<file path="config.mk">
export PLATFORM = ihp-sg13g2
export DESIGN_NAME = l1_eviction_buffer
export DESIGN_NICKNAME = d
export VERILOG_FILES = /design/src/rtl/lc3b_types.sv /design/src/rtl/eviction_buffer_entry.sv /design/src/rtl/l1_eviction_buffer.sv
export SDC_FILE = /design/constraint.sdc
export NUM_CORES = 1
export LEC_CHECK = 0
export ABC_CLOCK_PERIOD_IN_PS = 1500
export BUFFER_PORTS_ARGS = -buffer_cell sg13g2_buf_2
export CORE_ASPECT_RATIO = 0.75
export CORE_UTILIZATION = 44
export DETAILED_ROUTE_END_ITERATION = 6
export HOLD_SLACK_MARGIN = 0.06
export PLACE_DENSITY = 0.79
export SLEW_MARGIN = 20
export SYNTH_ARGS = -nofsm -noshare
export SYNTH_HDL_FRONTEND = slang
export SYNTH_HIERARCHICAL = 1
export SYNTH_SLANG_ARGS = --single-unit
export TNS_END_PERCENT = 5
</file>
<file path="constraint.sdc">
create_clock -name clk -period 1.5 [get_ports clk]
set_clock_uncertainty 0.1 [all_clocks]
set_input_delay 0.225 -clock clk [delete_from_list [all_inputs] [get_ports clk]]
set_output_delay 0.225 -clock clk [all_outputs]
set_load 0.1 [all_outputs]
</file>
<file path="src/rtl/lc3b_types.sv">
// Shared LC-3b memory-system types and line geometry.
package lc3b_types;

    localparam int unsigned LC3B_OFFSET_BITS = 4;

    typedef logic [15:0]               lc3b_word;
    typedef logic [127:0]              lc3b_cacheline;
    typedef logic [15:LC3B_OFFSET_BITS] lc3b_line_tag;

endpackage

</file>
<file path="src/rtl/eviction_buffer_entry.sv">
// Single write-back buffer slot: valid/tag/data registers plus a tag compare.
module eviction_buffer_entry #(
    parameter int unsigned TAG_W  = 12,
    parameter int unsigned DATA_W = 128
) (
    input  logic              clk,
    input  logic              reset,
    input  logic              load,
    input  logic              clear,
    input  logic [TAG_W-1:0]  load_tag,
    input  logic [DATA_W-1:0] load_data,
    input  logic [TAG_W-1:0]  lookup_tag,
    output logic              valid,
    output logic [TAG_W-1:0]  tag,
    output logic [DATA_W-1:0] data,
    output logic              hit
);

    // Capture a line on load (load wins over clear), drop it on clear.
    always_ff @(posedge clk) begin
        if (reset) begin
            valid <= 1'b0;
            tag   <= '0;
            data  <= '0;
        end else if (load) begin
            valid <= 1'b1;
            tag   <= load_tag;
            data  <= load_data;
        end else if (clear) begin
            valid <= 1'b0;
        end
    end

    // Lookup hits only a line that is still held.
    always_comb begin
        hit = valid && (lookup_tag == tag);
    end

endmodule

</file>
<file path="src/rtl/l1_eviction_buffer.sv">
// Single-entry eviction buffer between L1 and L2: absorbs dirty evictions,
// serves reads that hit the buffered line, forwards misses, drains when idle.
module l1_eviction_buffer
    import lc3b_types::*;
#(
    parameter int unsigned OFFSET_BITS = LC3B_OFFSET_BITS
) (
    input  logic         clk,
    input  logic         reset,
    input  logic         l1_read,
    input  logic         l1_write,
    input  logic [15:0]  l1_address,
    input  logic [127:0] l1_wdata,
    output logic         l1_resp,
    output logic [127:0] l1_rdata,
    output logic         l2_read,
    output logic         l2_write,
    output logic [15:0]  l2_address,
    output logic [127:0] l2_wdata,
    input  logic         l2_resp,
    input  logic [127:0] l2_rdata,
    output logic         wb_valid,
    output logic         drain_inc
);

    localparam int unsigned TAG_W     = 16 - OFFSET_BITS;
    localparam logic [15:0] LINE_MASK = ~16'((32'd1 << OFFSET_BITS) - 32'd1);

    typedef enum logic [1:0] {
        IDLE  = 2'd0,
        READ  = 2'd1,
        DRAIN = 2'd2
    } state_t;

    state_t             state;
    state_t             state_next;
    logic               buf_valid;
    logic [TAG_W-1:0]   buf_tag;
    logic [127:0]       buf_data;
    logic               hit;
    logic               buf_load;
    logic               buf_clear;
    logic [TAG_W-1:0]   req_tag;
    logic [15:0]        req_line_addr;

    assign req_tag       = l1_address[15:OFFSET_BITS];
    assign req_line_addr = l1_address & LINE_MASK;

    eviction_buffer_entry #(
        .TAG_W  (TAG_W),
        .DATA_W (128)
    ) u_entry (
        .clk        (clk),
        .reset      (reset),
        .load       (buf_load),
        .clear      (buf_clear),
        .load_tag   (req_tag),
        .load_data  (l1_wdata),
        .lookup_tag (req_tag),
        .valid      (buf_valid),
        .tag        (buf_tag),
        .data       (buf_data),
        .hit        (hit)
    );

    assign wb_valid = buf_valid;

    // State register; reset abandons any in-flight READ or DRAIN.
    always_ff @(posedge clk) begin
        if (reset) begin
            state <= IDLE;
        end else begin
            state <= state_next;
        end
    end

    // Next state, buffer controls and L1/L2 handshakes; everything quiet in reset.
    always_comb begin
        state_next = state;
        l1_resp    = 1'b0;
        l1_rdata   = '0;
        l2_read    = 1'b0;
        l2_write   = 1'b0;
        l2_address = '0;
        l2_wdata   = '0;
        drain_inc  = 1'b0;
        buf_load   = 1'b0;
        buf_clear  = 1'b0;

        if (!reset) begin
            unique case (state)
                IDLE: begin
                    // Read takes priority over write and over a pending drain.
                    if (l1_read) begin
                        if (hit) begin
                            l1_resp  = 1'b1;
                            l1_rdata = buf_data;
                        end else begin
                            state_next = READ;
                        end
                    end else if (l1_write) begin
                        if (!buf_valid || hit) begin
                            l1_resp  = 1'b1;
                            buf_load = 1'b1;
                        end else begin
                            state_next = DRAIN;
                        end
                    end else if (buf_valid) begin
                        state_next = DRAIN;
                    end
                end
                READ: begin
                    l2_read    = 1'b1;
                    l2_address = req_line_addr;
                    l1_resp    = l2_resp;
                    l1_rdata   = l2_rdata;
                    if (l2_resp) begin
                        state_next = IDLE;
                    end
                end
                DRAIN: begin
                    l2_write   = 1'b1;
                    l2_address = {buf_tag, {OFFSET_BITS{1'b0}}};
                    l2_wdata   = buf_data;
                    if (l2_resp) begin
                        buf_clear  = 1'b1;
                        drain_inc  = 1'b1;
                        state_next = IDLE;
                    end
                end
                default: begin
                    state_next = IDLE;
                end
            endcase
        end
    end

endmodule

</file>
<file path="ihp-sg13g2_excerpts/config.mk">
# Excerpt of ihp-sg13g2/config.mk
# A value set with ?= is a default, which the design's own settings replace.
export DONT_USE_CELLS += \
sg13g2_lgcp_1 \
sg13g2_sighold \
sg13g2_slgcp_1 \
sg13g2_dfrbp_2
export CORE_MARGIN ?= 17.5
export PLACE_DENSITY ?= 0.65
export MIN_ROUTING_LAYER    ?= Metal2
export MAX_ROUTING_LAYER    ?= Metal5
</file>
<file path="ihp-sg13g2_excerpts/tech.lef">
# Excerpt of ihp-sg13g2/lef/sg13g2_tech.lef
LAYER Metal2
  TYPE ROUTING ;
  DIRECTION VERTICAL ;
  PITCH 0.48 ;
  WIDTH 0.20 ;
END Metal2
LAYER Metal3
  TYPE ROUTING ;
  DIRECTION HORIZONTAL ;
  PITCH 0.42 ;
  WIDTH 0.20 ;
END Metal3
LAYER Metal4
  TYPE ROUTING ;
  DIRECTION VERTICAL ;
  PITCH 0.48 ;
  WIDTH 0.20 ;
END Metal4
LAYER Metal5
  TYPE ROUTING ;
  DIRECTION HORIZONTAL ;
  PITCH 0.42 ;
  WIDTH 0.20 ;
END Metal5
# Excerpt of ihp-sg13g2/lef/sg13g2_stdcell.lef
SITE CoreSite
  CLASS CORE ;
  SIZE 0.48 BY 3.78 ;
END CoreSite
</file>
<file path="ihp-sg13g2_excerpts/setRC.tcl">
# Excerpt of ihp-sg13g2/setRC.tcl
# Resistance in kohm and capacitance in pF, per um of wire. Final timing uses extracted values instead.
set_layer_rc -layer Metal2 -resistance 2.53519E-03 -capacitance 1.69121E-04
set_layer_rc -layer Metal3 -resistance 1.54329E-03 -capacitance 1.82832E-04
set_layer_rc -layer Metal4 -resistance 6.31424E-04 -capacitance 1.66454E-04
set_layer_rc -layer Metal5 -resistance 6.84051E-04 -capacitance 8.57431E-05
set_wire_rc -signal -resistance 2.07259E-03 -capacitance 1.73072E-04
set_wire_rc -clock -resistance 2.48603E-03 -capacitance 1.44812E-04
</file>
<file path="ihp-sg13g2_excerpts/cells.lib">
/* Parts of the Liberty data used for synthesis and timing (excerpt, values as in the source). It
   holds, for a selection of cell families, the type with the most instances after synthesis (run
   1). It also covers part of the worst setup path after synthesis (run 1). Some of that path's arcs
   have their delay table, with only the index points near the path's slews and loads. Where several
   tables fit an arc's edges, the slowest sets its delay; tables that set no delay on this path are
   left out. Everything else is left out. */
/* ihp-sg13g2/lib/sg13g2_stdcell_typ_1p20V_25C.lib */
library (sg13g2_stdcell_typ_1p20V_25C) {
  delay_model : table_lookup;
  capacitive_load_unit (1,pf);
  leakage_power_unit : "1pW";
  time_unit : "1ns";
  voltage_unit : "1V";
  nom_temperature : 25;
  nom_voltage : 1.2;
  operating_conditions (sg13g2_stdcell_typ_1p20V_25C) {
    process : 1;
    temperature : 25;
    voltage : 1.2;
  }
  lu_table_template (TIMING_DELAY_7x7ds1) {
    variable_1 : input_net_transition;
    variable_2 : total_output_net_capacitance;
  }
  cell (sg13g2_a22oi_1) {
    area : 10.8486;
    cell_leakage_power : 138.865;
    pin (Y) {
      direction : "output";
      function : "!((A1*A2)+(B1*B2))";
      max_capacitance : 0.3;
    }
    pin (A1) {
      direction : "input";
      capacitance : 0.00310361;
    }
    pin (A2) {
      direction : "input";
      capacitance : 0.00309569;
    }
    pin (B1) {
      direction : "input";
      capacitance : 0.00303787;
    }
    pin (B2) {
      direction : "input";
      capacitance : 0.00301539;
    }
  }
  cell (sg13g2_and2_1) {
    area : 9.072;
    cell_leakage_power : 137.61;
    pin (X) {
      direction : "output";
      function : "(A*B)";
      max_capacitance : 0.3;
    }
    pin (A) {
      direction : "input";
      capacitance : 0.00254256;
    }
    pin (B) {
      direction : "input";
      capacitance : 0.00253612;
    }
  }
  cell (sg13g2_dfrbpq_1) {
    area : 48.9888;
    cell_leakage_power : 510.516;
    pin (Q) {
      direction : "output";
      function : "IQ";
      max_capacitance : 0.3;
      timing () {
        related_pin : "CLK";
        timing_sense : non_unate;
        timing_type : rising_edge;
        cell_rise (TIMING_DELAY_7x7ds1) {
          index_1 ("0.0186, 0.0966");
          index_2 ("0.108, 0.18, 0.3");
          values ( \
            "0.456284, 0.655461, 0.98727", \
            "0.494267, 0.693571, 1.02603" \
          );
        }
      }
    }
    pin (CLK) {
      direction : "input";
      capacitance : 0.00276968;
    }
    pin (D) {
      direction : "input";
      capacitance : 0.00141962;
    }
    pin (RESET_B) {
      direction : "input";
      capacitance : 0.00508666;
    }
    ff (IQ,IQN) {
      clear : "RESET_B'";
      clocked_on : "CLK";
      next_state : "D";
    }
  }
  cell (sg13g2_inv_1) {
    area : 5.4432;
    cell_leakage_power : 63.0032;
    pin (Y) {
      direction : "output";
      function : "!(A)";
      max_capacitance : 0.3;
      timing () {
        related_pin : "A";
        timing_sense : negative_unate;
        timing_type : combinational;
        cell_fall (TIMING_DELAY_7x7ds1) {
          index_1 ("0.174, 0.3294");
          index_2 ("0.001, 0.0234, 0.039");
          values ( \
            "0.0504068, 0.151895, 0.196172", \
            "0.0639681, 0.20284, 0.259958" \
          );
        }
      }
    }
    pin (A) {
      direction : "input";
      capacitance : 0.00286745;
    }
  }
  cell (sg13g2_nand2_1) {
    area : 7.2576;
    pin (Y) {
      direction : "output";
      function : "!(A*B)";
      max_capacitance : 0.3;
      timing () {
        related_pin : "A";
        timing_sense : negative_unate;
        timing_type : combinational;
        cell_fall (TIMING_DELAY_7x7ds1) {
          index_1 ("0.174, 0.3294, 0.6408, 1.263");
          index_2 ("0.001, 0.0234");
          values ( \
            "0.0657727, 0.201198", \
            "0.083334, 0.257155", \
            "0.108238, 0.339725", \
            "0.142924, 0.458353" \
          );
        }
      }
    }
    pin (A) {
      direction : "input";
      capacitance : 0.00288593;
    }
    pin (B) {
      direction : "input";
      capacitance : 0.00297812;
    }
  }
  cell (sg13g2_nand2b_1) {
    area : 9.072;
    cell_leakage_power : 128.618;
    pin (Y) {
      direction : "output";
      function : "!(!A_N*B)";
      max_capacitance : 0.3;
    }
    pin (A_N) {
      direction : "input";
      capacitance : 0.00224218;
    }
    pin (B) {
      direction : "input";
      capacitance : 0.00302537;
    }
  }
  cell (sg13g2_nor3_1) {
    area : 9.072;
    pin (Y) {
      direction : "output";
      function : "!(A+B+C)";
      max_capacitance : 0.3;
      timing () {
        related_pin : "C";
        timing_sense : negative_unate;
        timing_type : combinational;
        cell_rise (TIMING_DELAY_7x7ds1) {
          index_1 ("0.0186, 0.0966");
          index_2 ("0.0648, 0.108");
          values ( \
            "0.618077, 0.995398", \
            "0.648649, 1.02742" \
          );
        }
      }
    }
    pin (A) {
      direction : "input";
      capacitance : 0.00301098;
    }
    pin (B) {
      direction : "input";
      capacitance : 0.00302226;
    }
    pin (C) {
      direction : "input";
      capacitance : 0.00289876;
    }
  }
  cell (sg13g2_o21ai_1) {
    area : 9.072;
    pin (Y) {
      direction : "output";
      function : "!((A1+A2)*B1)";
      max_capacitance : 0.3;
      timing () {
        related_pin : "B1";
        timing_sense : negative_unate;
        timing_type : combinational;
        when : "(!A1 * A2)";
        cell_rise (TIMING_DELAY_7x7ds1) {
          index_1 ("0.0186, 0.0966, 0.174");
          index_2 ("0.001, 0.0234");
          values ( \
            "0.0262113, 0.103863", \
            "0.049992, 0.147256", \
            "0.0625123, 0.18345" \
          );
        }
      }
    }
    pin (A1) {
      direction : "input";
      capacitance : 0.00337155;
    }
    pin (A2) {
      direction : "input";
      capacitance : 0.0033406;
    }
    pin (B1) {
      direction : "input";
      capacitance : 0.00320963;
    }
  }
}
</file>
# [The excerpt's cells in the synthesized netlist (run 1)]
[synth_cell_usage] cell_type="inv_1" count=147 total_area_um2=800.2
[synth_cell_usage] cell_type="dfrbpq_1" count=143 total_area_um2=7005.4
[synth_cell_usage] cell_type="a22oi_1" count=142 total_area_um2=1540.5
[synth_cell_usage] cell_type="nand2b_1" count=140 total_area_um2=1270.1
[synth_cell_usage] cell_type="and2_1" count=131 total_area_um2=1188.4
[synth_cell_usage] cell_type="nand2_1" count=53 total_area_um2=384.7
[synth_cell_usage] cell_type="nor3_1" count=5 total_area_um2=45.4
[synth_cell_usage] cell_type="o21ai_1" count=1 total_area_um2=9.1
[synth_cell_usage] cell_type="types not in the excerpt (17)" count=358 total_area_um2=5334.3
[synth_cell_usage] cell_type="all cells" count=1120 total_area_um2=17578.0

# [Cell delays on the worst setup path before layout (run 1)]
# Ideal clock, no wire load.
[synth_launch] path_kind="register -> output" launch_clk_at_ns=0.0000
[synth_path_arcs] cell_type="dfrbpq_1" pins="CLK->Q" edges="rise->rise" input_slew_ns=0.0000 fanout=6 output_load_pF=0.1184 arc_delay_ns=0.4760
[synth_path_arcs] cell_type="nand2_1" pins="A->Y" edges="rise->fall" input_slew_ns=0.4840 fanout=1 output_load_pF=0.0027 arc_delay_ns=0.1114
[synth_path_arcs] cell_type="nor4_1" pins="D->Y" edges="fall->rise" input_slew_ns=0.0930 fanout=4 output_load_pF=0.0115 arc_delay_ns=0.2218
[synth_path_arcs] cell_type="inv_1" pins="A->Y" edges="rise->fall" input_slew_ns=0.2550 fanout=2 output_load_pF=0.0062 arc_delay_ns=0.0854
[synth_path_arcs] cell_type="o21ai_1" pins="B1->Y" edges="fall->rise" input_slew_ns=0.0639 fanout=1 output_load_pF=0.0032 arc_delay_ns=0.0487
[synth_path_arcs] cell_type="a22oi_1" pins="B1->Y" edges="rise->fall" input_slew_ns=0.1203 fanout=1 output_load_pF=0.0028 arc_delay_ns=0.0788
[synth_path_arcs] cell_type="nor3_1" pins="C->Y" edges="fall->rise" input_slew_ns=0.0548 fanout=1 output_load_pF=0.1000 arc_delay_ns=0.9403
[synth_capture] arrival_ns=1.9623 required_ns=1.1750 path_slack_ns=-0.7873

==> results of run 1 <==
cells in the mapped netlist, drive strengths merged:
cell      n  share of area
a21oi   144           0.10
a22oi   142          0.088
and2    131          0.068
buf     101           0.13
dfrbpq  143           0.40
inv     147          0.046
nand2   142          0.077
nand2b  140          0.072
nand3     1        0.00052
nand4     2         0.0012
nor2      1        0.00041
nor3      7         0.0044
nor4      3         0.0025
o21ai     1        0.00052
tiehi     2        0.00083
tielo     1        0.00041
xnor2    12         0.0099
kinds of logic after synthesis:
kind of cell,Yosys count,share of synthesized area
compound gates,287,0.1903
xor+xnor,12,0.009909
buf+inv,248,0.1740
flops,143,0.3985
other cells,3,0.001239
simple gates,427,0.2259
per-stage QoR:
stage               setup TNS, ns  instance area [um2]  hold slack (ns)  worst slack [ns]  std cells
detailed placement        -146.06                33970           0.2183           -0.8032       1929
global placement           -96.72                33910           0.2079           -0.4535       1921
floorplan                  -41.11                18710           0.1894           -0.3331       1264
==> results.txt, run 1 <==
The number of rows in the core area came out at 45. The first error in the log reads "[ERROR DPL-0033] detailed placement checks failed during check placement". The tools report the number of hold-repair buffers added at the cts stage as 139.

In this run, synthesis produced a sequential element count of 143. The effective utilization at floorplan is 0.4487, and the clock sink count is 143. The chip height was 208.1 um; the post-synthesis instance total was 1120. The count of synthesis-stage warnings from yosys is 4, and the port buffer count is 545.

The number of buffers added by the clock tree synthesis step is 49, and the mean instance size in the synthesized netlist is 15.70 um2. The flow did not finish. The tools report the estimated wirelength of the detail-placed design as 62.28 mm. The number of gates resized after CTS was 268. From left edge to right edge, the die measures 265.8 um. The H-tree depth reported by CTS came out at 5.

In this run the post-CTS setup repair buffer count came out at 5. The tools report the root buffer cell as sg13g2_buf_8. The logs give 3 for the number of buffers between clock root and the deepest sink and 25 for the distinct cell type count of the synthesized netlist. The boundary pin count is 554, and the post-synthesis sequential area ratio is 0.3985. The combined area of all synthesized cells is 17580 um2. Step where the flow halted: clock tree synthesis (4_1_cts). At the end of routability-driven placement, the weighted congestion stood at 0.6288.
==> run 2: changes to the inputs <==
- ABC_CLOCK_PERIOD_IN_PS: 1500 -> 1950
- CORE_ASPECT_RATIO: 0.75 -> unset
- CORE_UTILIZATION: 44 -> 40
- HOLD_SLACK_MARGIN: 0.06 -> unset
- PLACE_DENSITY: 0.79 -> unset
- PLACE_DENSITY_LB_ADDON: unset -> 0.15
- clock period: 1.5 -> 1.95 ns (I/O delays scaled with it)
==> run 2 against run 1 <==
- synthesized area unchanged
- the flow now finishes, with violations (max-fanout violations, negative setup slack)
- synthesized cell count unchanged
==> results.txt, run 2 <==
The layout cell share with drive strength beyond 1 works out to 0.5345. The number of synthesized register bits is 143. The largest registers in the layout are u_entry/data (128), u_entry/tag (12), state (2). At the worst endpoint, the required time is 1.56 ns. Summed over all nets, wire length on Metal3 after detailed routing comes to 29.10 mm. The amount of wire on Metal4 after detailed routing is 4.598 mm, and the post-synthesis instance total is 1120.

The internal portion of the total power is 7.343 mW. Among all flip-flop cells after synthesis, the most frequent one is sg13g2_dfrbpq_1. In this run the most critical hold path is launched from l1_wdata[116].

After legalization and detailed placement, the total HPWL measured 52.41 mm. The total instance count after detailed placement is 1899, and the wire length per cell is 34.89 um. The die footprint is 59860 um2. Setup repair after global routing could not meet its margin everywhere. For the combined area of all synthesized cells, the log shows 17580 um2.

sg13g2_inv_1 is the most common cell in the netlist. In this run the worst path has a maximum fanout of 5. For this run, the number of standard cells in the final layout without fillers is 2086.

Leaving out fill and tap cells, the most frequent cells in the layout are 308 x sg13g2_buf_2, 300 x sg13g2_buf_16, 143 x sg13g2_tiehi. The logs give 0.173 for the share of total power in combinational logic and 0 for the number of endpoints with negative hold slack in the final report. The register with the most flip-flops in the layout has 128 of them. The run gives 0 as the remaining routing DRC violations. The logs give 0.8820 for the tightest slew margin relative to the limit and 39.01 mm for the post-route Metal2 wirelength. The number of antenna violations at the first check in global routing came out at 0. Buffers inserted during clock tree synthesis total 49.

The worst setup path is launched from a flip-flop. The clock period minus worst slack works out to 2.311 ns. The logs give 146 for the number of setup violations in the final report and 1.980 mW for the switching power. Area fraction of the dominant cell type after synthesis: 0.3985. The count of nets left with antenna violations once routing finished came out at 0.

The flow ran to the end, but the final reports show violations. After detailed routing, the number of vias per cell comes to 5.710. The region available for standard cell placement spans 43510 um2.

The tools report the final core area utilization as 0.8730. During placement, the flow inserted port buffers numbering 545. The checks that failed: max-fanout violations, negative setup slack. The share of the clock period used by the worst path works out to 1.185.

Register share of total power: 0.445. The latest clock arrival within the worst-skew pair came out at 0.36 ns. The cell sitting at the root of the clock tree is a sg13g2_buf_8. The logs give 5 for the H-tree depth reported by CTS and 0 for the count of final max-slew check failures.

For this block, the initial DRC count from the detailed router was 997. For the via count of the first global-routing pass, the log shows 11589. The total overflow left after global routing is 0.

The minimum setup slack in the final design is -0.3612 ns, and the largest net degree at the start of global routing is 17. The layout net count is 2350, and the switching power as a share of total power is 0.2124. For the routability congestion estimate, the log shows 0.6033.

The max-fanout violation count is 1, and the count of synthesis-stage warnings from yosys is 4. Boundary pin count: 554. The min-delay analysis places its worst path in the category input port to flip-flop. For this run, the top clock speed supported by timing is 432.7 MHz.

Global-route wire length before repair: 98.52 mm. The run gives 0.4041 as the effective utilization at floorplan. Overall global routing resource usage: 0.1487.

The leading cell type in the layout, fill and taps excluded is sg13g2_buf_2. The commonest cells after synthesis are 147 x sg13g2_inv_1, 143 x sg13g2_dfrbpq_1, 142 x sg13g2_a22oi_1. The final layout contains routed wiring with a total length of 72.79 mm. Summing over every cut layer, the via total after detailed routing is 11912.

The flow inserted 0 tap cells. The worst setup path is captured at an output port. For the critical path data arrival time, the log shows 1.92 ns. The biggest area contributor in the post-synthesis netlist is sg13g2_dfrbpq_1. Beginning of the worst register-to-register path: u_entry/tag[1].

The width of the chip is 244.7 um, and the power density normalized to cell area is 245.5 nW/um2. Origin of the worst setup path: u_entry/tag[1]. After synthesis, the cell types taking the most area are sg13g2_dfrbpq_1 40%, sg13g2_a22oi_1 8.8%, sg13g2_a21oi_2 7.4%.

The run gives 4.816 mV as the highest ir drop seen on vdd. TritonCTS built the clock tree. The die is 244.7 um tall. The logs give 3 for the number of buffers between clock root and the deepest sink and 25 for the distinct cell type count of the synthesized netlist. The run gives 0 as the number of maximum-capacitance constraint violations. For this design the static power due to leakage is 1051 nW.

The post-synthesis sequential area ratio is 0.3985. The run gives 4 as the number of detailed-routing iterations run before antenna repair. 0 antenna diodes ended up in the layout. Mean instance size in the synthesized netlist: 15.70 um2.

The register with the most flip-flops in the final layout is u_entry/data. The type of the setup path with the least slack was flip-flop to output port. At the pin with the least slew margin, the transition time is 0.2959 ns. The tools report the power share of the clock group as 0.382.

For the clock sink count, the log shows 143. The number of rows in the core area came out at 55. After clock tree synthesis, the clock-pin slew on the worst setup and hold paths is 0.03 ns.

The area growth from synthesis to layout is 116.0%.
[run 2: cell counts after synthesis]
No cell type changed its count.
[run 2: area by class of cell]
type / count / area [um2]
clock inverters: 15 / 81.65
multi-input cells: 726 / 7671
tie cells: 147 / 1067
clock buffers: 49 / 1504
flip-flops and latches: 143 / 7014
repair buffers: 859 / 19600
fillers: 1127 / 5525
inverters: 147 / 1049
[run 2: final timing paths]
kind	endpoint	slack, ns	depth (start not counted)
setup / recovery	l1_rdata[29]	-0.36	12
hold reg to reg	u_entry/data[10]	0.22	2
setup reg to reg	u_entry/data[118]	0.12	12
hold / removal	u_entry/data[116]	0.03	3
[run 2: per-layer routing]
layer	GRT usage	share of wire	vias to the layer above
Metal1	-	-	5529
Metal2	0.3937	0.54	5752
Metal4	0.007817	0.063	12
Metal5	0	0.00098	-
Metal3	0.2128	0.40	619
[run 2: critical path, cell delays in order (launching register included)]
cell             delay, ns
sg13g2_dfrbpq_2       0.19
sg13g2_xnor2_1        0.09
sg13g2_nand4_1        0.17
sg13g2_nor4_2         0.21
sg13g2_nand2_1        0.10
sg13g2_nor4_2         0.12
sg13g2_buf_2          0.14
sg13g2_buf_16         0.09
sg13g2_buf_8          0.08
sg13g2_buf_2          0.09
sg13g2_a22oi_1        0.10
sg13g2_inv_2          0.08
sg13g2_buf_16         0.10
[run 2: cells by family after synthesis]
logic type,count (synthesis),synth area share
and+or+nand+nor,427,0.2259
AOI/OAI and AO/OA,287,0.1903
buffers and inverters,248,0.1740
DFF,143,0.3985
xor gates and xnor gates,12,0.009909
other,3,0.001239
[run 2: power by group through the flow]
stage / clock [mW] / sequential [mW] / combinational, mW
after floorplan: 0 / 4.15 / 0.742
after global placement: 0 / 4.17 / 1.34
after detailed placement: 0 / 4.18 / 1.37
after CTS: 3.57 / 4.15 / 1.53
after global routing: 3.73 / 4.16 / 1.68
final: 3.56 / 4.15 / 1.61
[run 2: repair_timing]
action | 4_1_cts | 5_1_grt
pin swaps | 91 | 51
endpoints found under the setup margin | 256 | 284
gates resized for setup | 202 | 103
hold endpoints to repair | 105 | 13
hold buffers | 105 | 13
setup buffers | 1 | 4
[run 2: metrics by stage]
stage	power [mW]	instance area (um2)	setup slack, ns	hold slack (ns)	TNS (ns)
global placement	5.511	33300	-0.2319	0.2099	-25.49
CTS	9.245	37270	-0.3987	0.00005107	-47.24
detailed placement	5.543	33300	-0.2933	0.2085	-32.84
floorplan	4.895	18650	-0.07387	0.1894	-7.933
finish	9.325	37980	-0.3612	0.02623	-38.45
global route	9.559	37980	-0.5233	0.002078	-65.83
(Power assumes the default switching activity.)
==> run 3: changes to the inputs <==
- ABC_CLOCK_PERIOD_IN_PS: 1950 -> 2900
- CTS_CLUSTER_SIZE: unset -> 5
- clock period: 1.95 -> 2.9 ns (I/O delays scaled with it)
==> run 3 against run 2 <==
- worst hold slack improved by 0.11 ns
- first-iteration DRC count decreased by 38%
- sequential cell count unchanged
- register-to-register slack improved by 0.63 ns
- the run ends with max-fanout violations unresolved
- power decreased by 35%
- critical path depth decreased by 1
- die area unchanged
- sequential power decreased by 33%
- critical path type unchanged
- count of clock-buffer cells in the layout unchanged
- setup slack improved by 0.58 ns
- largest cell class unchanged
- final cell count decreased by 7.5%
==> results.txt, run 3 (same netlist as run 2, synthesis figures left out) <==
The layout cell share with drive strength beyond 1 was 0.4163. Ranked by flip-flop count, first place goes to u_entry/data. The leakage power total came out at 1131 nW. Setup repair after global routing left no endpoint under its margin. The flow ran to the end, but the final reports show violations. The core region is 43510 um2.

The root buffer cell is sg13g2_buf_8. Layout net count: 2193. The critical path data arrival time was 2.15 ns.

The top cell types in the final layout, fill and taps aside, are 290 x sg13g2_buf_2, 285 x sg13g2_buf_16, 162 x sg13g2_inv_1. STA classifies the critical path endpoint as an output port. The estimated wirelength of the detail-placed design was 50.12 mm; the port buffer count was 545. The type of the setup path with the least slack is flip-flop to output port. The largest net degree at the start of global routing is 17.

For this block, the via count after detailed routing is 10240. The latest clock arrival within the worst-skew pair was 0.37 ns. The worst register-to-register path ends at u_entry/data[25].

Dividing total power by cell area gives a power density of 178.5 nW/um2. The number of endpoints with negative hold slack in the final report came out at 0. Maximum single-stage delay on the critical path: 0.22 ns. Cell type group with the largest total delay on the critical path: simple AND/OR/NAND/NOR gates. Counting cells, the worst reg-to-reg path comes to 12. Via count of the first global-routing pass: 10427.

Summed over all nets, the switching power comes to 1.249 mW. The category of the worst setup path launch point was a flip-flop. The run gives 59860 um2 as the die footprint. The clock period minus worst slack is 2.682 ns, and the number of rows in the core area is 55. Most used routing layer in global routing: Metal2. The register with the most flip-flops in the layout has 128 of them. The share of the clock period used by the worst path is 0.9248, and the highest ir drop seen on vdd is 3.997 mV.

The tools report the initial detailed-routing violation count as 623. The tools report the tightest slew margin relative to the limit as 0.8843. The total buffers and inverters traversed by the critical path works out to 5.

During I/O placement, the number of pins put on the boundary was 554. Setup total negative slack on the finished layout was measured at 0 ns. The largest registers in the layout are u_entry/data (128), u_entry/tag (12), state (2).

Including well taps, the total number of placed cells is 1865. Buffers inserted to repair hold after CTS numbered 0. The critical path goes through xnor2_1 > nand4_1 > nor4_2 > nand2_1 > nor4_2 > buf_8 > buf_2 > buf_1 > a22oi_1 > inv_1 > buf_16. The switching power as a share of total power came out at 0.2060.

At the pin with the least slew margin, the transition time is 0.2901 ns. The count of cells in the finished layout, fillers not included, comes to 1929. The final reports fail on max-fanout violations. The wire length per cell works out to 30.78 um. For this run, the detailed router's first-pass iteration total came to 5. For the remaining routing DRC violations, the log shows 0.

The slowest stage of the critical path belongs to the cell sg13g2_nor4_2. The overall global routing resource usage came out at 0.1259. The Metal4 track utilization from global routing was 0.002265; the clock sink count was 143. Effective utilization at floorplan: 0.4041. During tapcell insertion the tool placed 0 well taps. For the H-tree depth reported by CTS, the log shows 5. The routed wire length is 59.37 mm. The area added between synthesis and finish works out to 93.19%.

TritonCTS built the clock tree. The register-to-register setup slack came out at 0.75 ns. The logs give 0 for the count of final max-slew check failures and 0 for the number of buffers inserted to repair setup after CTS.

Tracing the worst setup path back leads to its startpoint at u_entry/tag[8]. The number of buffers added by the clock tree synthesis step came out at 49. The register share of total power was 0.460. Routability-driven placement finished with a final weighted congestion of 0.6048.

The leading cell type in the layout, fill and taps excluded is sg13g2_buf_2. The peak fanout along the critical path was 8. The die is 244.7 um tall. The detail route stage leaves a number of antenna-violating nets equal to 0. The logs give 0.2019 for the Metal3 layer usage reported by global route and 4.812 mW for the cell-internal power.

0 antenna diodes ended up in the layout. The number of antenna violations at the first check in global routing came out at 0. The global-route Metal2 utilization was 0.3103; the width of the chip was 244.7 um. Worst min-delay path class: input port to flip-flop. The critical path ends at l1_rdata[78]. The max-fanout violation count is 1, and the vias per cell is 5.308. The longest clock path from root to sink contains 3 buffers. For the share of total power in combinational logic, the log shows 0.147.

The run gives 0.393 as the power share of the clock group. Timing would allow up to 372.9 MHz. The number of maximum-capacitance constraint violations came out at 0. The tools report the number of setup violations in the final report as 0. For the global-route wire length before repair, the log shows 83.60 mm.

Critical path depth: 11. Data on the critical path is required at its endpoint by 2.37 ns. The worst register-to-register path begins at u_entry/tag[8]. After clock tree synthesis, the clock-pin slew on the worst setup and hold paths is 0.03 ns. By instance count, the cell type seen most on the critical path is sg13g2_nor4_2.

For the total grt overflow, the log shows 0.
run 3: repair_timing:
action,in CTS,in global routing
setup endpoints to repair,0,30
endpoints found under the hold margin,0,0
gates resized for setup,0,1
run 3: final cells by class:
class	count	area (um2)
timing repair buffer	702	16000
fill	1652	9540
multi-input combinational	726	7508
sequential	143	7005
clock buffer	49	1504
tie	147	1067
inverter	147	800.2
clock inverter	15	81.65
run 3: worst min path at each step:
| stage | slack (ns) | from | cells past startpoint | endpoint |
|---|---|---|---|---|
| 3_5_place_dp | 0.22 | u_entry/data[27] | 2 | u_entry/data[27] |
| 6_report | 0.14 | l1_wdata[71] | 3 | u_entry/data[71] |
| 2_1_floorplan | 0.19 | u_entry/data[36] | 2 | u_entry/data[36] |
| 4_1_cts | 0.11 | l1_wdata[42] | 3 | u_entry/data[42] |
| 5_1_grt | 0.1 | l1_wdata[74] | 3 | u_entry/data[74] |
| 3_3_place_gp | 0.21 | u_entry/data[33] | 2 | u_entry/data[33] |
run 3: worst register-to-register path, stage delays in order, from the launching register on:
cell and delay, ns:
sg13g2_dfrbpq_1 0.20, sg13g2_xnor2_1 0.12, sg13g2_nand4_1 0.16, sg13g2_nor4_2 0.22
sg13g2_buf_1 0.15, sg13g2_inv_1 0.05, sg13g2_a21oi_1 0.07, sg13g2_and2_1 0.25
sg13g2_buf_8 0.15, sg13g2_buf_1 0.16, sg13g2_buf_1 0.19, sg13g2_nand2b_1 0.11
sg13g2_a21oi_1 0.09
run 3: metal layers:
| layer | wire (um) | vias up |
|---|---|---|
| Metal1 | - | 5197 |
| Metal5 | 0 | - |
| Metal4 | 1428 | 0 |
| Metal3 | 26730 | 246 |
| Metal2 | 31210 | 4797 |
run 3: through the flow:
stage / util / worst slack, ns / instance area, um2 / total power, mW / hold slack [ns]
final: 0.7807 / 0.2182 / 33970 / 6.062 / 0.1370
after global routing: 0.7807 / 0.03080 / 33970 / 6.232 / 0.09577
after CTS: 0.7805 / 0.1245 / 33960 / 6.078 / 0.1126
after detailed placement: 0.7440 / 0.2498 / 32370 / 3.689 / 0.2164
after global placement: 0.7440 / 0.2711 / 32370 / 3.672 / 0.2093
after floorplan: - / 0.3418 / 18630 / 3.290 / 0.1894
run 3: power groups by stage:
| stage | sequential (mW) | combinational, mW | clock (mW) |
|---|---|---|---|
| after floorplan | 2.79 | 0.499 | 0 |
| after global placement | 2.81 | 0.865 | 0 |
| after detailed placement | 2.81 | 0.881 | 0 |
| after CTS | 2.79 | 0.886 | 2.40 |
| after global routing | 2.79 | 0.934 | 2.51 |
| final | 2.79 | 0.894 | 2.38 |
==> run 4: changes to the inputs <==
- ABC_CLOCK_PERIOD_IN_PS: 2900 -> 3500
- clock period: 2.9 -> 3.5 ns (I/O delays scaled with it)
==> run 4 against run 3 <==
- the run still ends with max-fanout violations unresolved
- sequential power is 17% lower
- power is 19% lower
- worst hold slack better by 0.080 ns
- final area is 17% lower
- routed wire length is 11% lower
- critical endpoint is now l1_rdata[68]
- largest power group unchanged
- highest routed layer unchanged
==> results.txt, run 4 (same netlist as run 2, synthesis figures left out) <==
The run finished, with violations left. The checks that failed: max-fanout violations. TritonCTS built the clock tree. For the antenna diode count, the log shows 0. The tools report the root buffer cell as sg13g2_buf_8. The flow inserted 0 tap cells. The layout net count was 2189. The layout cell share with drive strength beyond 1 is 0.4088. The actual slew at the worst max-slew pin works out to 0.4083 ns. The run gives 0.4041 as the effective utilization at floorplan. The power density normalized to cell area is 175.5 nW/um2, and the number of maximum-capacitance constraint violations is 0.

Max-fanout violation count: 1. The tools report the number of buffers added by the clock tree synthesis step as 49. The number of buffers between clock root and the deepest sink is 3, and the global-route Metal2 utilization is 0.2651. The leading cell type in the layout, fill and taps excluded is sg13g2_buf_2.

The logs give 10.32 mV for the highest ir drop seen on vdd and 1260 nW for the leakage power total. The routability congestion estimate was 0.6122; the accumulated negative setup slack was 0 ns. For the largest net degree at the start of global routing, the log shows 17. The die covers 59860 um2. The first global-routing pass estimated 75.82 mm of wire. Register share of total power: 0.467. The share of the clock period used by the worst path is 0.8665.

The worst path in the final design needs a cycle of 3.033 ns, including I/O delays and setup. The later pin in the worst-skew pair is clocked with a latency of 0.37 ns. The internal portion of the total power is 3.934 mW. The power share of the clock group was 0.397; the flip-flop count of the largest register, all copies and words added was 128. The run gives 0.8372 as the tightest slew margin relative to the limit. Core box area: 43510 um2. The clock tree synthesis step divided the H-tree into 5 levels. For this run, the detailed router's first-pass iteration total came to 4. The number of hold-repair buffers added at the cts stage was 0. The run gives 55 as the number of rows in the core area.

The vias per cell works out to 5.190. For this run, design rule violations remaining after detail routing come to 0. The setup path with the least slack is of type input port to output port.

For the share of total power in combinational logic, the log shows 0.136. In the final layout, the registers with the most flip-flops are u_entry/data (128), u_entry/tag (12), state (2). In this run, placement finished with an instance count of 1861. The top cell types in the final layout, fill and taps aside, are 442 x sg13g2_buf_2, 162 x sg13g2_inv_1, 143 x sg13g2_dfrbpq_1, 143 x sg13g2_tiehi.

The tools report the number of antenna violations at the first check in global routing as 0. Most used routing layer in global routing: Metal2. STA classifies the critical path endpoint as an output port. The worst hold path belongs to the class flip-flop to flip-flop. The count of final max-slew check failures is 0.

For the required time of the critical path, the log shows 2.87 ns. The number of endpoints with negative hold slack in the final report is 0. The routed design has 53.06 mm of wire. Walking the worst path, the cells encountered are buf_2 > xnor2_1 > nand4_1 > nor4_1 > nand2_1 > nor4_2 > buf_2 > buf_1 > buf_1 > a22oi_1 > inv_1 > buf_16. The category of the worst setup path launch point was an input port.

The chip height came out at 244.7 um. Maximum single-stage delay on the critical path: 0.34 ns. Once detailed placement completed, the half-perimeter wirelength came to 45.32 mm. The via count of the first global-routing pass is 10304, and the switching power as a share of total power is 0.2028. Timing would allow up to 329.7 MHz.

Data arrives at the worst endpoint at 2.41 ns. The detailed router placed 9990 vias in this run. The Metal4 track utilization from global routing is 0.001607, and the wire length per cell is 27.56 um. The clock sink count is 143, and the area added between synthesis and finish is 59.94%. In this run the power spent charging and discharging nets is 1.001 mW. Setup violations remaining at the end of the flow were counted as 0.

Metal3 layer usage reported by global route: 0.1891. The post-cts resize count came out at 0. The number of setup buffers added after CTS is 0. Setup repair after global routing left no endpoint under its margin. For this design the top-level I/O count stands at 554. The run gives 593 as the initial detailed-routing violation count.

Total grt overflow: 0. The clock slew seen by the registers of the worst setup and hold paths is 0.02 ns, and the width of the chip is 244.7 um. The port buffer count works out to 545. The peak fanout along the critical path is 8, and the number of routed nets with antenna violations is 0. The slowest library cell on the worst path is sg13g2_nor4_1. The count of cells in the finished layout, fillers not included, comes to 1925.

The overall global routing resource usage came out at 0.1122. More flip-flops sit in one register than any other, and that register is u_entry/data. The final core area utilization is 0.6464.
## run 4: cell count changes in the layout (fill, tap and decap cells not counted)
cell | previous run | this run
sg13g2_buf_1 | 131 | 142
sg13g2_buf_4 | 7 | 0
sg13g2_buf_2 | 290 | 442
sg13g2_buf_16 | 285 | 128
sg13g2_nor4_1 | 1 | 2
sg13g2_nor4_2 | 2 | 1
sg13g2_buf_8 | 38 | 35
## run 4: final timing paths
kind,start,to,slack [ns],depth (start not counted)
setup / recovery,l1_address[5],l1_rdata[68],0.47,12
hold / removal,u_entry/data[5],u_entry/data[5],0.22,2
setup reg to reg,u_entry/tag[8],u_entry/data[69],1.22,11
hold reg to reg,u_entry/data[5],u_entry/data[5],0.22,2
## run 4: through the flow
stage | cell area [um2] | setup slack [ns] | power, mW | hold WS, ns
finish | 28120 | 0.4671 | 4.936 | 0.2167
global route | 28120 | 0.2034 | 5.082 | 0.1872
CTS | 28120 | 0.4310 | 4.956 | 0.1965
detailed placement | 26540 | 0.4545 | 2.991 | 0.2110
global placement | 26540 | 0.5144 | 2.981 | 0.2065
floorplan | 18630 | 0.7618 | 2.726 | 0.1894
## run 4: worst max-delay path: cells and delay by family
family | cells | cell delay [ns]
buf+inv | 6 | 0.92
simple gates | 4 | 0.76
xor+xnor | 1 | 0.10
compound gates | 1 | 0.10
## run 4: cell type report
class / count / area [um2]
fillers: 2189 / 15390
repair buffers: 698 / 10170
multi-input cells: 726 / 7497
flip-flops and latches: 143 / 7005
clock buffers: 49 / 1504
tie cells: 147 / 1067
inverters: 147 / 800.2
clock inverters: 15 / 81.65
## run 4: layer usage
| metal | wire (um) | vias up |
|---|---|---|
| Metal4 | 1325 | 0 |
| Metal2 | 26950 | 4578 |
| Metal1 | - | 5189 |
| Metal3 | 24780 | 223 |
| Metal5 | 0 | - |
## run 4: power by group through the flow
stage               registers (mW)  clock network (mW)  logic [mW]
floorplan                     2.31                   0       0.413
global placement              2.32                   0       0.657
detailed placement            2.33                   0       0.665
CTS                           2.31                1.98       0.667
global route                  2.31                2.06       0.706
finish                        2.31                1.96       0.670
